File: src/rtl/alu_cmd_sequencer.sv
// alu_cmd_sequencer: issues commands to the combinational shift->ALU datapath,
// chains passes by feeding Result back into A, and returns the final result.
module alu_cmd_sequencer #(
    parameter int WIDTH = 5,
    parameter int SHW   = 2,
    parameter int CNTW  = 3
) (
    input  logic             clk,
    input  logic             reset,
    input  logic             cmd_valid,
    output logic             cmd_ready,
    input  logic [WIDTH-1:0] cmd_a,
    input  logic [WIDTH-1:0] cmd_b,
    input  logic [SHW-1:0]   cmd_bshift,
    input  logic             cmd_dir,
    input  logic [2:0]       cmd_ctrl,
    input  logic [CNTW-1:0]  cmd_iter,
    output logic [WIDTH-1:0] dp_a,
    output logic [WIDTH-1:0] dp_b,
    output logic [SHW-1:0]   dp_bshift,
    output logic             dp_dir,
    output logic [2:0]       dp_ctrl,
    input  logic [WIDTH-1:0] dp_result,
    input  logic [3:0]       dp_flags,
    output logic             rsp_valid,
    input  logic             rsp_ready,
    output logic [WIDTH-1:0] rsp_result,
    output logic [3:0]       rsp_flags,
    output logic             busy
);

    typedef enum logic [1:0] {IDLE, ISSUE, RESP} state_t;

    state_t           r_state;
    state_t           w_next;
    logic             w_accept;
    logic [CNTW-1:0]  r_cnt;
    logic [WIDTH-1:0] r_dp_a;
    logic [WIDTH-1:0] r_dp_b;
    logic [SHW-1:0]   r_dp_bshift;
    logic             r_dp_dir;
    logic [2:0]       r_dp_ctrl;
    logic [WIDTH-1:0] r_rsp_result;
    logic [3:0]       r_rsp_flags;

    // Datapath operands are driven only from registers, never from cmd_*.
    assign dp_a       = r_dp_a;
    assign dp_b       = r_dp_b;
    assign dp_bshift  = r_dp_bshift;
    assign dp_dir     = r_dp_dir;
    assign dp_ctrl    = r_dp_ctrl;
    assign rsp_result = r_rsp_result;
    assign rsp_flags  = r_rsp_flags;

    // State register.
    always_ff @(posedge clk) begin
        if (reset) r_state <= IDLE;
        else       r_state <= w_next;
    end

    // Next state and handshake outputs; cmd_ready is masked while reset is high.
    always_comb begin
        w_next    = r_state;
        cmd_ready = 1'b0;
        rsp_valid = 1'b0;
        busy      = 1'b0;
        w_accept  = 1'b0;
        case (r_state)
            IDLE: begin
                cmd_ready = !reset;
                w_accept  = cmd_valid && !reset;
                if (w_accept) w_next = ISSUE;
            end
            ISSUE: begin
                busy = 1'b1;
                if (r_cnt == '0) w_next = RESP;
            end
            RESP: begin
                busy      = 1'b1;
                rsp_valid = 1'b1;
                if (rsp_ready) w_next = IDLE;
            end
            default: w_next = IDLE;
        endcase
    end

    // Operand latch, pass chaining and final result capture.
    always_ff @(posedge clk) begin
        if (reset) begin
            r_cnt        <= '0;
            r_dp_a       <= '0;
            r_dp_b       <= '0;
            r_dp_bshift  <= '0;
            r_dp_dir     <= 1'b0;
            r_dp_ctrl    <= '0;
            r_rsp_result <= '0;
            r_rsp_flags  <= '0;
        end else begin
            case (r_state)
                IDLE: begin
                    if (w_accept) begin
                        r_dp_a      <= cmd_a;
                        r_dp_b      <= cmd_b;
                        r_dp_bshift <= cmd_bshift;
                        r_dp_dir    <= cmd_dir;
                        r_dp_ctrl   <= cmd_ctrl;
                        r_cnt       <= cmd_iter;
                    end
                end
                ISSUE: begin
                    if (r_cnt != '0) begin
                        r_dp_a <= dp_result;
                        r_cnt  <= r_cnt - 1'b1;
                    end else begin
                        r_rsp_result <= dp_result;
                        r_rsp_flags  <= dp_flags;
                    end
                end
                default: ;
            endcase
        end
    end

endmodule
File: config.mk
export PLATFORM = ihp-sg13g2
export DESIGN_NAME = alu_cmd_sequencer
export DESIGN_NICKNAME = d
export VERILOG_FILES = /design/src/rtl/alu_cmd_sequencer.sv
export SDC_FILE = /design/constraint.sdc
export NUM_CORES = 1
export LEC_CHECK = 0
export BUFFER_PORTS_ARGS = -buffer_cell sg13g2_buf_4
export CORE_ASPECT_RATIO = 0.9
export CORE_UTILIZATION = 49
export CTS_CLUSTER_SIZE = 6
export DETAILED_ROUTE_END_ITERATION = 10
export PLACE_DENSITY_LB_ADDON = 0.2
export SLEW_MARGIN = 20
export SYNTH_ARGS = -nofsm -noshare
export SYNTH_HDL_FRONTEND = slang
export SYNTH_SLANG_ARGS = --single-unit
export TNS_END_PERCENT = 100
File: constraint.sdc
create_clock -name clk -period 1.2 [get_ports clk]
set_input_delay 0.24 -clock clk [delete_from_list [all_inputs] [get_ports clk]]
set_output_delay 0.24 -clock clk [all_outputs]
set_load 0.005 [all_outputs]
# Word level (Yosys, flattened, before mapping)
# Cells that the tools add are included.
[word_totals]
input_bits = 32
output_inout_bits = 28
ff_bits = 30
word_cells = 43
[classes]
reduce_logical = 11
bitwise = 1
n_addsub = 1
eq_ne = 7
n_mux = 14
[ops]
columns = ["op", "n"]
rows = [
  ["5-bit 2-to-1 mux", 2],
  ["2-bit != test (second input constant)", 5],
  ["5-bit case mux with 2 select lines", 1],
  ["2-bit 2-to-1 mux", 3],
  ["3-bit 2-to-1 mux", 2],
  ["2-bit case mux with 3 select lines", 1],
  ["3-bit case mux with 2 select lines", 1],
  ["3-bit AND reduction", 2],
  ["1-bit 2-to-1 mux", 4],
  ["2-bit AND reduction", 2],
  ["3-bit zero test", 1],
  ["3-bit nonzero test", 1],
  ["3-bit by 1-bit subtractor with 3-bit output (second input constant)", 1],
  ["2-bit by 1-bit == test with 1-bit output (second input constant)", 1],
  ["2-bit == test (second input constant)", 1],
  ["2-bit zero test", 1],
  ["2-bit nonzero test", 1],
  ["2-bit OR reduction", 1],
  ["1-bit logical AND", 1],
  ["1-bit zero test", 1],
  ["1-bit NOT", 1],
]

# Logic depth before layout (Yosys ltp)
# Gate-level depths: netlist (run 1).
[logic_depth]
depth_word = 5
ltp_mapped = 6
ltp_nobuf = 4

# Worst setup path after synthesis (run 1)
# No wires, ideal clock.
[synth_timing]
kind = "reg2reg"
start = "reg r_cnt[0]"
end = "reg r_cnt[1]"
path_slack_ps = 295
t_required_ps = 1072
stages_incl_launch_ff = 6
arrival_ps = 777
synth_period_minus_slack_ps = 905
setup_time_ps = 128
path_cell_list = "dfrbpq_1 or3_1 a22oi_1 buf_8 nor2b_2 nor3_2"
[synth_between]
elab_chain_cells = 3
word_cells_on_any_way = 6
[synth_lines]
columns = ["item", "line", "source"]
rows = [
  ["start, declared", "37", "logic [CNTW-1:0] r_cnt;"],
  ["start signal, assigned", "107", "r_cnt <= cmd_iter;"],
  ["start signal, assigned", "113", "r_cnt <= r_cnt - 1'b1;"],
  ["3-bit by 1-bit subtractor with 3-bit output or 3-bit nonzero test (tied branches)", "113, 111", ""],
  ["3-bit 2-to-1 mux or 2-bit != test (tied branches)", "-", ""],
  ["3-bit case mux with 2 select lines or 3-bit AND reduction (tied branches)", "-", ""],
]
# Several ways; a longest one is shown, not always the timed one. The select of a mux whose other input is x is not followed.
# A chain may end at the register's enable or synchronous reset.

# Worst setup path in the final report (run 1)
[layout_timing]
start = "reg r_cnt[2]"
end = "reg r_dp_a[0], in the netlist dp_a[0]"
[layout_between]
elab_chain_cells = 3
[layout_lines]
columns = ["item", "line", "source"]
rows = [
  ["3-bit nonzero test", "111", "if (r_cnt != '0) begin"],
  ["2-bit != test (no source line)", "-", ""],
  ["3-bit AND reduction (no source line)", "-", ""],
  ["end signal, assigned", "102", "r_dp_a <= cmd_a;"],
  ["end signal, assigned", "112", "r_dp_a <= dp_result;"],
  ["end, declared", "38", "logic [WIDTH-1:0] r_dp_a;"],
]
# Every way passes these cells.

==> impl_metrics.xml, run 1 <==
<?xml version="1.0" encoding="UTF-8"?>
<metrics>
  <group name="cells_and_area">
    <metric name="syn_to_final_growth" unit="%">47.96</metric>
    <metric name="antenna-diode-count" unit="">0</metric>
    <metric name="commonest_cells_after_routing_fill_and_taps_aside" unit="">68 x sg13g2_buf_4, 44 x sg13g2_nand2_1, 30 x sg13g2_dfrbpq_1, 30 x sg13g2_tiehi, 23 x sg13g2_a21oi_1</metric>
    <metric name="final_common_cell" unit="">sg13g2_buf_4</metric>
    <metric name="drive_gt1_share" unit="%">33.86</metric>
    <metric name="final_util" unit="%">78.44</metric>
    <metric name="fin_area" unit="um^2">3823</metric>
    <metric name="nNetsFinal" unit="">283</metric>
  </group>
  <group name="timing">
    <metric name="rsz0062_at_grt" unit="">false</metric>
    <metric name="slew-limit-headroom" unit="%">89.76</metric>
    <metric name="timing.final.crit_share" unit="%">90.28</metric>
    <metric name="drv_fanout" unit="">0</metric>
    <metric name="final-max-slew-violation-count" unit="">0</metric>
    <metric name="hold_viol_final" unit="">0</metric>
    <metric name="final-setup-viol-count" unit="">0</metric>
    <metric name="finClkSkew" unit="ns">0.006880</metric>
    <metric name="worst_slew_pin_slew" unit="ns">0.2568</metric>
    <metric name="setup_total_negative_slack" unit="ns">0</metric>
    <metric name="period_minus_slack" unit="ns">1.083</metric>
    <metric name="max_freq" unit="MHz">923.1</metric>
  </group>
  <group name="clock_network">
    <metric name="post-cts-setup-buffer-count" unit="">0</metric>
    <metric name="clock_path_buffers" unit="">2</metric>
    <metric name="path_clk_slew" unit="ns">0.04</metric>
    <metric name="tritoncts_num_sinks" unit="">30</metric>
    <metric name="cts.hold.buffers_added" unit="">0</metric>
    <metric name="tritoncts" unit="">done</metric>
    <metric name="cts_repair_resize_count" unit="">0</metric>
    <metric name="clockRootBuffer" unit="">sg13g2_buf_4</metric>
    <metric name="htree_levels" unit="">3</metric>
    <metric name="clk_latency" unit="ns">0.22</metric>
    <metric name="cts_inserted_buffers" unit="">9</metric>
  </group>
  <group name="floorplanning">
    <metric name="floorplan.io_pins" unit="">60</metric>
    <metric name="floorplan.die_area" unit="um^2">11590</metric>
    <metric name="design.core.area" unit="um^2">4873</metric>
    <metric name="tap_cells" unit="">0</metric>
    <metric name="start_util" unit="%">53.02</metric>
    <metric name="dieWidth" unit="um">111.5</metric>
    <metric name="chip_height" unit="um">103.9</metric>
    <metric name="rows" unit="">17</metric>
  </group>
  <group name="grt">
    <metric name="grt_antenna_before_repair" unit="">0</metric>
    <metric name="globalRouteTotalUtil" unit="%">7.296</metric>
    <metric name="largest_net_degree_at_the_start_of_global_routing" unit="">9</metric>
    <metric name="first_pass_grt_wire_length" unit="um">9014</metric>
    <metric name="grt_pass1_vias" unit="">1351</metric>
    <metric name="globalRoute.totalOverflow" unit="">0</metric>
  </group>
  <group name="placement">
    <metric name="placement.io_buffers" unit="">59</metric>
    <metric name="dpl-instance-area" unit="um^2">3681</metric>
    <metric name="place.detailed.hpwl" unit="um">4759</metric>
    <metric name="gp_congestion" unit="">0.5453</metric>
  </group>
  <group name="run_status">
    <metric name="run_status" unit="">finished, final reports clean</metric>
  </group>
  <group name="critical_path">
    <metric name="critical_path.reg2reg.endpoint" unit="">dp_a[0]$_SDFFE_PP0P_</metric>
    <metric name="critical_path.reg2reg.startpoint" unit="">r_cnt[2]$_SDFFE_PP0P_</metric>
    <metric name="critPathTopFamily" unit="">simple AND/OR/NAND/NOR gates</metric>
    <metric name="cpMaxStageDelayCell" unit="">sg13g2_a22oi_1</metric>
    <metric name="path_cells" unit="">or3_1 &gt; a22oi_1 &gt; buf_8 &gt; nor2b_1 &gt; nor3_2</metric>
    <metric name="crit_buf_inv" unit="">1</metric>
    <metric name="critical_path_peak_fanout" unit="">8</metric>
    <metric name="setup.worst_path.class" unit="">reg -&gt; reg</metric>
    <metric name="critPathMaxStageDelay" unit="ns">0.23</metric>
    <metric name="reg2reg_depth" unit="">5</metric>
    <metric name="worst-endpoint-required" unit="ns">1.30</metric>
    <metric name="worst-endpoint-arrival" unit="ns">1.19</metric>
    <metric name="start_kind" unit="">register</metric>
    <metric name="endpoint_kind" unit="">register</metric>
    <metric name="flop2flop_setup_slack" unit="ns">0.12</metric>
  </group>
  <group name="synthesis">
    <metric name="synth_compound_area_share" unit="%">9.760</metric>
    <metric name="synthCells" unit="">147</metric>
    <metric name="syn_area_per_cell" unit="um^2">17.58</metric>
    <metric name="ys_seq_elements" unit="">30</metric>
    <metric name="syn_std_cell_area" unit="um^2">2584</metric>
    <metric name="seq_area_frac_synth" unit="%">56.88</metric>
    <metric name="post_synth_xor_area_fraction" unit="%">0.5618</metric>
    <metric name="synth-simple-area-share" unit="%">25.63</metric>
    <metric name="post_synth_mux_area_share" unit="%">3.511</metric>
    <metric name="synth_warnings" unit="">1</metric>
    <metric name="yosysUniqueCellTypes" unit="">23</metric>
    <metric name="main_combinational_cell_family_by_area_after_synthesis" unit="">simple AND/OR/NAND/NOR gates</metric>
  </group>
  <group name="power">
    <metric name="power.density_cell_area" unit="nW/um^2">590.7</metric>
    <metric name="totalPowerFinal" unit="uW">2258</metric>
    <metric name="total_leakage_power" unit="uW">0.09079</metric>
    <metric name="vdd_drop_max" unit="V">0.01027</metric>
  </group>
  <group name="run">
    <metric name="max_cap_violations" unit="">0</metric>
  </group>
  <group name="detailed_routing">
    <metric name="vias_after_detailed_routing" unit="">1267</metric>
    <metric name="detail_route.drc_violations" unit="">0</metric>
    <metric name="drt_first_iter_violations" unit="">95</metric>
    <metric name="drt_first_pass_iters" unit="">4</metric>
    <metric name="routed_wire_length_per_instance" unit="um">22.73</metric>
    <metric name="wl" unit="um">5705</metric>
    <metric name="detail-route-antenna-nets" unit="">0</metric>
    <metric name="viasPerCell" unit="">5.048</metric>
  </group>
  <group name="min_path">
    <metric name="min_delay_path_depth" unit="">2</metric>
    <metric name="whs_endpoint" unit="">dp_ctrl[1]$_SDFFE_PP0P_</metric>
    <metric name="hold_path.class" unit="">in -&gt; reg</metric>
    <metric name="hold_start" unit="">reset</metric>
  </group>
</metrics>
-- report_power, final --
group          switching (uW)  total (uW)  internal (uW)
registers                23.2        1450           1430
logic                     125         290            165
clock network             241         520            279
-- routing by layer --
layer | global-route usage (%) | wire [um] | up-vias
Metal5 | 0 | 0 | -
Metal4 | 0.2901 | 139 | 0
Metal3 | 9.647 | 2173 | 33
Metal2 | 20.72 | 3391 | 549
Metal1 | - | - | 685
-- area by class of cell --
type,count,area (um^2)
Multi-Input combinational cell,107,1020
Clock inverter,2,10.89
Sequential cell,30,1470
Timing Repair Buffer,72,968.9
Inverter,1,5.443
Tie cell,30,217.7
Clock buffer,9,130.6
Fill cell,226,1051
-- state kept, by name, summed over array words and instances (netlist names) --
register,flops
dp_dir,1
rsp_flags,4
r_state,2
r_cnt,3
rsp_result,5
dp_a,5
dp_bshift,2
dp_b,5
dp_ctrl,3
-- how the worst max path moves through the flow --
stage                                       start                       to  slack (ns)  depth (start not counted)
final                       r_cnt[2]$_SDFFE_PP0P_     dp_a[0]$_SDFFE_PP0P_        0.12                          5
after global routing      r_state[1]$_SDFFE_PP0P_  dp_ctrl[1]$_SDFFE_PP0P_        0.04                          5
after CTS                   r_cnt[2]$_SDFFE_PP0P_     dp_a[0]$_SDFFE_PP0P_        0.11                          5
after detailed placement                    reset     dp_b[4]$_SDFFE_PP0P_        0.09                          6
after global placement                      reset  dp_ctrl[1]$_SDFFE_PP0P_        0.13                          6
after floorplan             r_cnt[0]$_SDFFE_PP0P_    r_cnt[1]$_SDFFE_PP0P_        0.30                          5
-- cell families after synthesis --
kind of cell / count (synthesis)
AO/OA/AOI/OAI: 27
XOR/XNOR: 1
flip-flops: 30
AND/OR/NAND/NOR: 74
multiplexers: 5
buffers and inverters: 9
other: 1
-- cell usage after synthesis --
library cell,n,share of area (%)
sg13g2_buf_1,3,0.84
sg13g2_and2_1,1,0.35
sg13g2_a221oi_1,1,0.56
sg13g2_buf_8,1,0.91
sg13g2_nand2b_1,3,1.1
sg13g2_a22oi_1,1,0.42
sg13g2_o21ai_1,2,0.70
sg13g2_or3_1,1,0.49
sg13g2_tiehi,1,0.28
sg13g2_nand2_1,44,12
sg13g2_inv_1,1,0.21
sg13g2_nor3_1,1,0.35
sg13g2_dfrbpq_1,30,57
sg13g2_xor2_1,1,0.56
sg13g2_buf_2,4,1.4
sg13g2_nor2_1,2,0.56
sg13g2_nor2b_2,3,1.5
sg13g2_a21oi_1,23,8.1
sg13g2_mux2_1,5,3.5
sg13g2_nor2_2,4,1.7
sg13g2_or2_2,1,0.42
sg13g2_nor2b_1,7,2.5
sg13g2_nor3_2,7,4.4
-- per-stage QoR --
| step | setup slack (ns) | std cells | hold slack (ns) |
|---|---|---|---|
| 2_1_floorplan | 0.2952 | 176 | 0.2761 |
| 4_1_cts | 0.1084 | 251 | 0.1684 |
| 5_1_grt | 0.04345 | 251 | 0.1633 |
| 6_report | 0.1166 | 251 | 0.1750 |
| 3_5_place_dp | 0.08719 | 240 | 0.2904 |
| 3_3_place_gp | 0.1330 | 240 | 0.2872 |
Power figures use the tool's default switching activity.
==> inputs of run 2 (changes only) <==
==> constraint.sdc (replaced) <==
create_clock -name clk -period 1.2 [get_ports clk]
set_input_delay 0.3 -clock clk [delete_from_list [all_inputs] [get_ports clk]]
set_output_delay 0.3 -clock clk [all_outputs]
set_load 0.005 [all_outputs]
==> impl_metrics.xml, run 2 (synthesized netlist as in run 1, its figures left out) <==
<?xml version="1.0" encoding="UTF-8"?>
<metrics>
  <group name="detailed_routing">
    <metric name="vias_after_detailed_routing" unit="">1275</metric>
    <metric name="drt_first_pass_iters" unit="">4</metric>
    <metric name="detail-route-antenna-nets" unit="">0</metric>
    <metric name="viasPerCell" unit="">5.120</metric>
    <metric name="detail_route.drc_violations" unit="">0</metric>
    <metric name="drt_first_iter_violations" unit="">45</metric>
    <metric name="routed_wire_length_per_instance" unit="um">23.03</metric>
    <metric name="wl" unit="um">5735</metric>
  </group>
  <group name="timing">
    <metric name="timing.final.crit_share" unit="%">93.54</metric>
    <metric name="rsz0062_at_grt" unit="">false</metric>
    <metric name="period_minus_slack" unit="ns">1.122</metric>
    <metric name="drv_fanout" unit="">0</metric>
    <metric name="final-setup-viol-count" unit="">0</metric>
    <metric name="finClkSkew" unit="ns">0.003575</metric>
    <metric name="setup_total_negative_slack" unit="ns">0</metric>
    <metric name="worst_slew_pin_slew" unit="ns">0.1881</metric>
    <metric name="hold_viol_final" unit="">0</metric>
    <metric name="finalHoldWorstSlack" unit="ns">0.2398</metric>
    <metric name="max_freq" unit="MHz">890.9</metric>
    <metric name="final-max-slew-violation-count" unit="">0</metric>
    <metric name="slew-limit-headroom" unit="%">92.50</metric>
  </group>
  <group name="floorplanning">
    <metric name="tap_cells" unit="">0</metric>
    <metric name="dieWidth" unit="um">111.5</metric>
    <metric name="design.core.area" unit="um^2">4873</metric>
    <metric name="chip_height" unit="um">103.9</metric>
    <metric name="floorplan.io_pins" unit="">60</metric>
    <metric name="start_util" unit="%">53.02</metric>
    <metric name="rows" unit="">17</metric>
    <metric name="floorplan.die_area" unit="um^2">11590</metric>
  </group>
  <group name="clock_network">
    <metric name="htree_levels" unit="">3</metric>
    <metric name="tritoncts" unit="">done</metric>
    <metric name="path_clk_slew" unit="ns">0.04</metric>
    <metric name="cts_inserted_buffers" unit="">9</metric>
    <metric name="tritoncts_num_sinks" unit="">30</metric>
    <metric name="clockRootBuffer" unit="">sg13g2_buf_4</metric>
    <metric name="clock_path_buffers" unit="">2</metric>
    <metric name="clk_latency" unit="ns">0.21</metric>
  </group>
  <group name="grt">
    <metric name="grt_antenna_before_repair" unit="">0</metric>
    <metric name="largest_net_degree_at_the_start_of_global_routing" unit="">9</metric>
    <metric name="first_pass_grt_wire_length" unit="um">9064</metric>
    <metric name="grt_pass1_vias" unit="">1338</metric>
    <metric name="globalRouteTotalUtil" unit="%">7.386</metric>
    <metric name="globalRoute.totalOverflow" unit="">0</metric>
  </group>
  <group name="placement">
    <metric name="gp_congestion" unit="">0.5435</metric>
    <metric name="dpl-instance-area" unit="um^2">3652</metric>
    <metric name="place.detailed.hpwl" unit="um">4767</metric>
    <metric name="placement.io_buffers" unit="">59</metric>
  </group>
  <group name="critical_path">
    <metric name="crit_path_start" unit="">r_state[0]$_SDFFE_PP0P_</metric>
    <metric name="flop2flop_setup_slack" unit="ns">0.11</metric>
    <metric name="start_kind" unit="">register</metric>
    <metric name="endpoint_kind" unit="">primary output</metric>
    <metric name="setup.worst_path.class" unit="">reg -&gt; out</metric>
    <metric name="worst-endpoint-arrival" unit="ns">0.82</metric>
    <metric name="critical_path_peak_fanout" unit="">5</metric>
    <metric name="critical_path.reg2reg.startpoint" unit="">r_cnt[0]$_SDFFE_PP0P_</metric>
    <metric name="critical_path.reg2reg.endpoint" unit="">dp_a[0]$_SDFFE_PP0P_</metric>
    <metric name="worst-endpoint-required" unit="ns">0.90</metric>
    <metric name="reg2reg_depth" unit="">5</metric>
    <metric name="endpoint" unit="">busy</metric>
  </group>
  <group name="power">
    <metric name="vdd_drop_max" unit="V">0.004982</metric>
    <metric name="total_leakage_power" unit="uW">0.09731</metric>
    <metric name="power.density_cell_area" unit="nW/um^2">591.2</metric>
  </group>
  <group name="cells_and_area">
    <metric name="nNetsFinal" unit="">281</metric>
    <metric name="final_common_cell" unit="">sg13g2_buf_4</metric>
    <metric name="drive_gt1_share" unit="%">34.54</metric>
    <metric name="fin_area" unit="um^2">3798</metric>
    <metric name="commonest_cells_after_routing_fill_and_taps_aside" unit="">68 x sg13g2_buf_4, 44 x sg13g2_nand2_1, 30 x sg13g2_dfrbpq_1, 30 x sg13g2_tiehi, 23 x sg13g2_a21oi_1</metric>
    <metric name="syn_to_final_growth" unit="%">46.98</metric>
    <metric name="antenna-diode-count" unit="">0</metric>
  </group>
  <group name="run">
    <metric name="max_cap_violations" unit="">0</metric>
  </group>
  <group name="min_path">
    <metric name="hold_path.class" unit="">in -&gt; reg</metric>
    <metric name="hold_start" unit="">reset</metric>
  </group>
  <group name="run_status">
    <metric name="run_status" unit="">finished, final reports clean</metric>
  </group>
</metrics>
-- run 2: power by group --
part	internal, uW	switching (uW)
registers	1430	25.5
logic	159	123
clock network	278	233
total	1860	382
-- run 2: how the worst min path moves through the flow --
stage                                    to  slack (ns)  depth (start not counted)
floorplan             r_cnt[2]$_SDFFE_PP0P_        0.28                          1
global placement    dp_ctrl[2]$_SDFFE_PP0P_        0.29                          2
detailed placement     dp_b[1]$_SDFFE_PP0P_        0.29                          2
CTS                 dp_ctrl[2]$_SDFFE_PP0P_        0.24                          2
global route        dp_ctrl[2]$_SDFFE_PP0P_        0.23                          2
finish              dp_ctrl[2]$_SDFFE_PP0P_        0.24                          2
-- run 2: critical path: stages (launching register included) --
cell and delay (ns):
sg13g2_dfrbpq_1 0.23, sg13g2_nand2b_1 0.19, sg13g2_nand2b_1 0.09, sg13g2_buf_4 0.10
-- run 2: layer usage --
metal	track usage [%]	routed length, um
Metal3	10.37	2279
Metal2	20.47	3351
Metal4	0	105
Metal5	0	0
-- run 2: layout make-up --
type	instances	area [um^2]
repair buffers	70	939.9
fillers	204	1076
flip-flops and latches	30	1470
clock buffers	9	130.6
inverters	1	5.443
multi-input cells	107	1023
tie cells	30	217.7
clock inverters	2	10.89
-- run 2: timing repair --
action / in CTS / in global routing
setup buffers: 0 / 0
hold buffers: 0 / 0
endpoints found under the setup margin: 0 / 1
endpoints found under the hold margin: 0 / 0
gates resized for setup: 0 / 1
-- run 2: stage by stage --
step                      total power, uW  utilization, %  setup slack, ns  std cells
final                                2245           77.92          0.07758        249
after global routing                 2325           77.92         0.009632        249
after CTS                            2253           77.85          0.07452        249
after detailed placement             1745           74.94          0.03598        238
after global placement               1732           74.94          0.09911        238
after floorplan                      1593               -           0.2679        176
==> inputs of run 3 (changes only) <==
Settings changed: ABC_AREA set to 1, CORE_UTILIZATION 49 to 45.
Clock period 1.2 ns to 1 ns, I/O delays scaled along.
==> impl_metrics.xml, run 3 <==
<?xml version="1.0" encoding="UTF-8"?>
<metrics>
  <group name="critical_path">
    <metric name="critical_path_peak_fanout" unit="">4</metric>
    <metric name="endpoint_kind" unit="">primary output</metric>
    <metric name="worst-endpoint-arrival" unit="ns">0.71</metric>
    <metric name="cpMaxStageDelayCell" unit="">sg13g2_dfrbpq_2</metric>
    <metric name="critical_path.reg2reg.startpoint" unit="">r_state[0]$_SDFFE_PP0P_</metric>
    <metric name="setup.worst_path.class" unit="">reg -&gt; out</metric>
    <metric name="start_kind" unit="">register</metric>
    <metric name="worst-endpoint-required" unit="ns">0.75</metric>
    <metric name="critical-path-top-cell-by-count" unit="">sg13g2_nor2_1</metric>
    <metric name="path_cells" unit="">nor2_1 &gt; inv_1 &gt; nor2_1 &gt; buf_4</metric>
    <metric name="crit_path_start" unit="">r_state[0]$_SDFFE_PP0P_</metric>
    <metric name="critPathMaxStageDelay" unit="ns">0.20</metric>
  </group>
  <group name="synthesis">
    <metric name="synth_ff_type" unit="">sg13g2_dfrbpq_1</metric>
    <metric name="syn_std_cell_area" unit="um^2">2644</metric>
    <metric name="yosysUniqueCellTypes" unit="">19</metric>
    <metric name="post_synth_main_area_contributors" unit="">sg13g2_dfrbpq_1 56%, sg13g2_a21oi_1 10%, sg13g2_o21ai_1 7.5%</metric>
    <metric name="seq_area_frac_synth" unit="%">55.59</metric>
    <metric name="synth_largest_type_area_fraction" unit="%">55.59</metric>
    <metric name="yosys.cell_count.top_type" unit="">sg13g2_dfrbpq_1</metric>
    <metric name="synth_commonest_cells" unit="">30 x sg13g2_dfrbpq_1, 29 x sg13g2_a21oi_1, 25 x sg13g2_inv_1</metric>
    <metric name="ys_seq_elements" unit="">30</metric>
    <metric name="synth_warnings" unit="">1</metric>
    <metric name="synth_top_area_cell" unit="">sg13g2_dfrbpq_1</metric>
    <metric name="syn_area_per_cell" unit="um^2">15.28</metric>
    <metric name="synthCells" unit="">173</metric>
  </group>
  <group name="detailed_routing">
    <metric name="vias_after_detailed_routing" unit="">1358</metric>
    <metric name="wl" unit="um">5673</metric>
    <metric name="detail-route-antenna-nets" unit="">0</metric>
    <metric name="drt_first_pass_iters" unit="">4</metric>
    <metric name="routed-wl-metal4" unit="um">48</metric>
    <metric name="metal3RoutedLength" unit="um">2363</metric>
    <metric name="drt_first_iter_violations" unit="">78</metric>
    <metric name="drt-metal2-wl" unit="um">3250</metric>
    <metric name="routed_wire_length_per_instance" unit="um">19.84</metric>
    <metric name="detail_route.drc_violations" unit="">0</metric>
    <metric name="viasPerCell" unit="">4.748</metric>
  </group>
  <group name="floorplanning">
    <metric name="floorplan.io_pins" unit="">60</metric>
    <metric name="dieWidth" unit="um">115.8</metric>
    <metric name="chip_height" unit="um">107.7</metric>
    <metric name="design.core.area" unit="um^2">5454</metric>
    <metric name="start_util" unit="%">48.47</metric>
    <metric name="floorplan.die_area" unit="um^2">12470</metric>
    <metric name="tap_cells" unit="">0</metric>
    <metric name="rows" unit="">18</metric>
  </group>
  <group name="power">
    <metric name="total_leakage_power" unit="uW">0.1147</metric>
    <metric name="totalPowerFinal" unit="uW">2806</metric>
    <metric name="power.density_cell_area" unit="nW/um^2">696.3</metric>
    <metric name="vdd_drop_max" unit="V">0.006505</metric>
  </group>
  <group name="timing">
    <metric name="final.setup.worst_slack" unit="ns">0.04195</metric>
    <metric name="worst_slew_pin_slew" unit="ns">0.1455</metric>
    <metric name="timing.final.crit_share" unit="%">95.80</metric>
    <metric name="final-max-slew-violation-count" unit="">0</metric>
    <metric name="period_minus_slack" unit="ns">0.9580</metric>
    <metric name="finalHoldWorstSlack" unit="ns">0.1829</metric>
    <metric name="hold_viol_final" unit="">0</metric>
    <metric name="finClkSkew" unit="ns">0.004410</metric>
    <metric name="max_freq" unit="MHz">1044</metric>
    <metric name="final-setup-viol-count" unit="">0</metric>
    <metric name="drv_fanout" unit="">0</metric>
    <metric name="rsz0062_at_grt" unit="">true</metric>
    <metric name="slew-limit-headroom" unit="%">94.20</metric>
  </group>
  <group name="grt">
    <metric name="grt_pass1_vias" unit="">1465</metric>
    <metric name="first_pass_grt_wire_length" unit="um">9057</metric>
    <metric name="globalRouteTotalUtil" unit="%">6.830</metric>
    <metric name="largest_net_degree_at_the_start_of_global_routing" unit="">9</metric>
    <metric name="globalRoute.totalOverflow" unit="">0</metric>
    <metric name="grt_antenna_before_repair" unit="">0</metric>
  </group>
  <group name="cells_and_area">
    <metric name="filler_cell_count" unit="">276</metric>
    <metric name="nNetsFinal" unit="">318</metric>
    <metric name="final_common_cell" unit="">sg13g2_buf_4</metric>
    <metric name="drive_gt1_share" unit="%">32.52</metric>
    <metric name="commonest_cells_after_routing_fill_and_taps_aside" unit="">68 x sg13g2_buf_4, 30 x sg13g2_tiehi, 29 x sg13g2_a21oi_1, 28 x sg13g2_dfrbpq_1, 26 x sg13g2_inv_1</metric>
    <metric name="antenna-diode-count" unit="">0</metric>
    <metric name="syn_to_final_growth" unit="%">52.44</metric>
  </group>
  <group name="clock_network">
    <metric name="path_clk_slew" unit="ns">0.03</metric>
    <metric name="clockRootBuffer" unit="">sg13g2_buf_4</metric>
    <metric name="tritoncts" unit="">done</metric>
    <metric name="htree_levels" unit="">3</metric>
    <metric name="cts.hold.buffers_added" unit="">0</metric>
    <metric name="clock_path_buffers" unit="">2</metric>
    <metric name="clk_latency" unit="ns">0.22</metric>
    <metric name="tritoncts_num_sinks" unit="">30</metric>
    <metric name="cts_inserted_buffers" unit="">9</metric>
  </group>
  <group name="min_path">
    <metric name="hold_path.class" unit="">in -&gt; reg</metric>
    <metric name="hold_start" unit="">reset</metric>
  </group>
  <group name="placement">
    <metric name="place.detailed.hpwl" unit="um">4755</metric>
    <metric name="pre_cts_ws" unit="ns">0.005745</metric>
    <metric name="placement.io_buffers" unit="">59</metric>
    <metric name="gp_congestion" unit="">0.5239</metric>
  </group>
  <group name="run_status">
    <metric name="run_status" unit="">finished, final reports clean</metric>
  </group>
  <group name="run">
    <metric name="max_cap_violations" unit="">0</metric>
  </group>
</metrics>
## run 3: cell count changes after synthesis, sizes merged, moves of 5 or more
cell and change:
nor3 -8, mux2 -5, nor2 +14, o21ai +20, nor2b -5, nand2 -20, inv +26, a21oi +6
## run 3: final cells by class
cell class,instances,area [um^2],share of cell area (%)
repair buffers,81,1105,27.42
tie cells,30,217.7,5.403
clock inverters,2,10.89,0.2701
multi-input cells,107,936.2,23.23
flip-flops and latches,30,1473,36.56
clock buffers,9,130.6,3.242
inverters,27,156.0,3.872
## run 3: cells by family (layout without fill, tap and decap cells)
| kind of cell | after synthesis | after routing | share of synthesized area, % |
|---|---|---|---|
| other | 1 | 30 | 0.2745 |
| buffers and inverters | 35 | 119 | 9.128 |
| xor gates and xnor gates | 1 | 1 | 0.5491 |
| and+or+nand+nor | 55 | 55 | 16.95 |
| DFF | 30 | 30 | 55.59 |
| AOI/OAI and AO/OA | 51 | 51 | 17.50 |
## run 3: stage by stage
| stage | utilization [%] | TNS (ns) | area (um^2) | instances |
|---|---|---|---|---|
| after floorplan | - | 0 | 2854 | 202 |
| after global placement | 70.53 | 0 | 3847 | 272 |
| after detailed placement | 70.53 | 0 | 3847 | 272 |
| after CTS | 73.72 | 0 | 4021 | 286 |
| after global routing | 73.89 | -0.04763 | 4030 | 286 |
| final | 73.89 | 0 | 4030 | 286 |
## run 3: layer usage
metal / up-vias / share of wire, % / GRT usage [%]
Metal1: 766 / - / -
Metal2: 574 / 57 / 19.16
Metal3: 16 / 42 / 9.756
Metal4: 2 / 0.85 / 0
Metal5: - / 0.18 / 0
## run 3: power by group
part / switching, uW / internal, uW
Combinational: 179 / 237
Clock: 278 / 334
Sequential: 35.2 / 1740
Total: 492 / 2310
## run 3: final timing paths
kind / end / slack, ns / depth (start not counted)
min: r_cnt[1]$_SDFFE_PP0P_ / 0.18 / 2
max reg2reg: dp_bshift[1]$_SDFFE_PP0P_ / 0.06 / 7
min reg2reg: rsp_result[2]$_SDFFE_PP0P_ / 0.29 / 2
max: cmd_ready / 0.04 / 4
## run 3: critical path, delay by kind of cell, from the launching register on
family	cells	cell delay [ns]
flops	1	0.20
buf+inv	2	0.16
simple gates	2	0.14
## run 3: what timing repair did
action | in CTS | in global routing
setup endpoints to repair | 3 | 11
resized for setup | 3 | 4
gates cloned | 0 | 0
setup buffers | 3 | 0
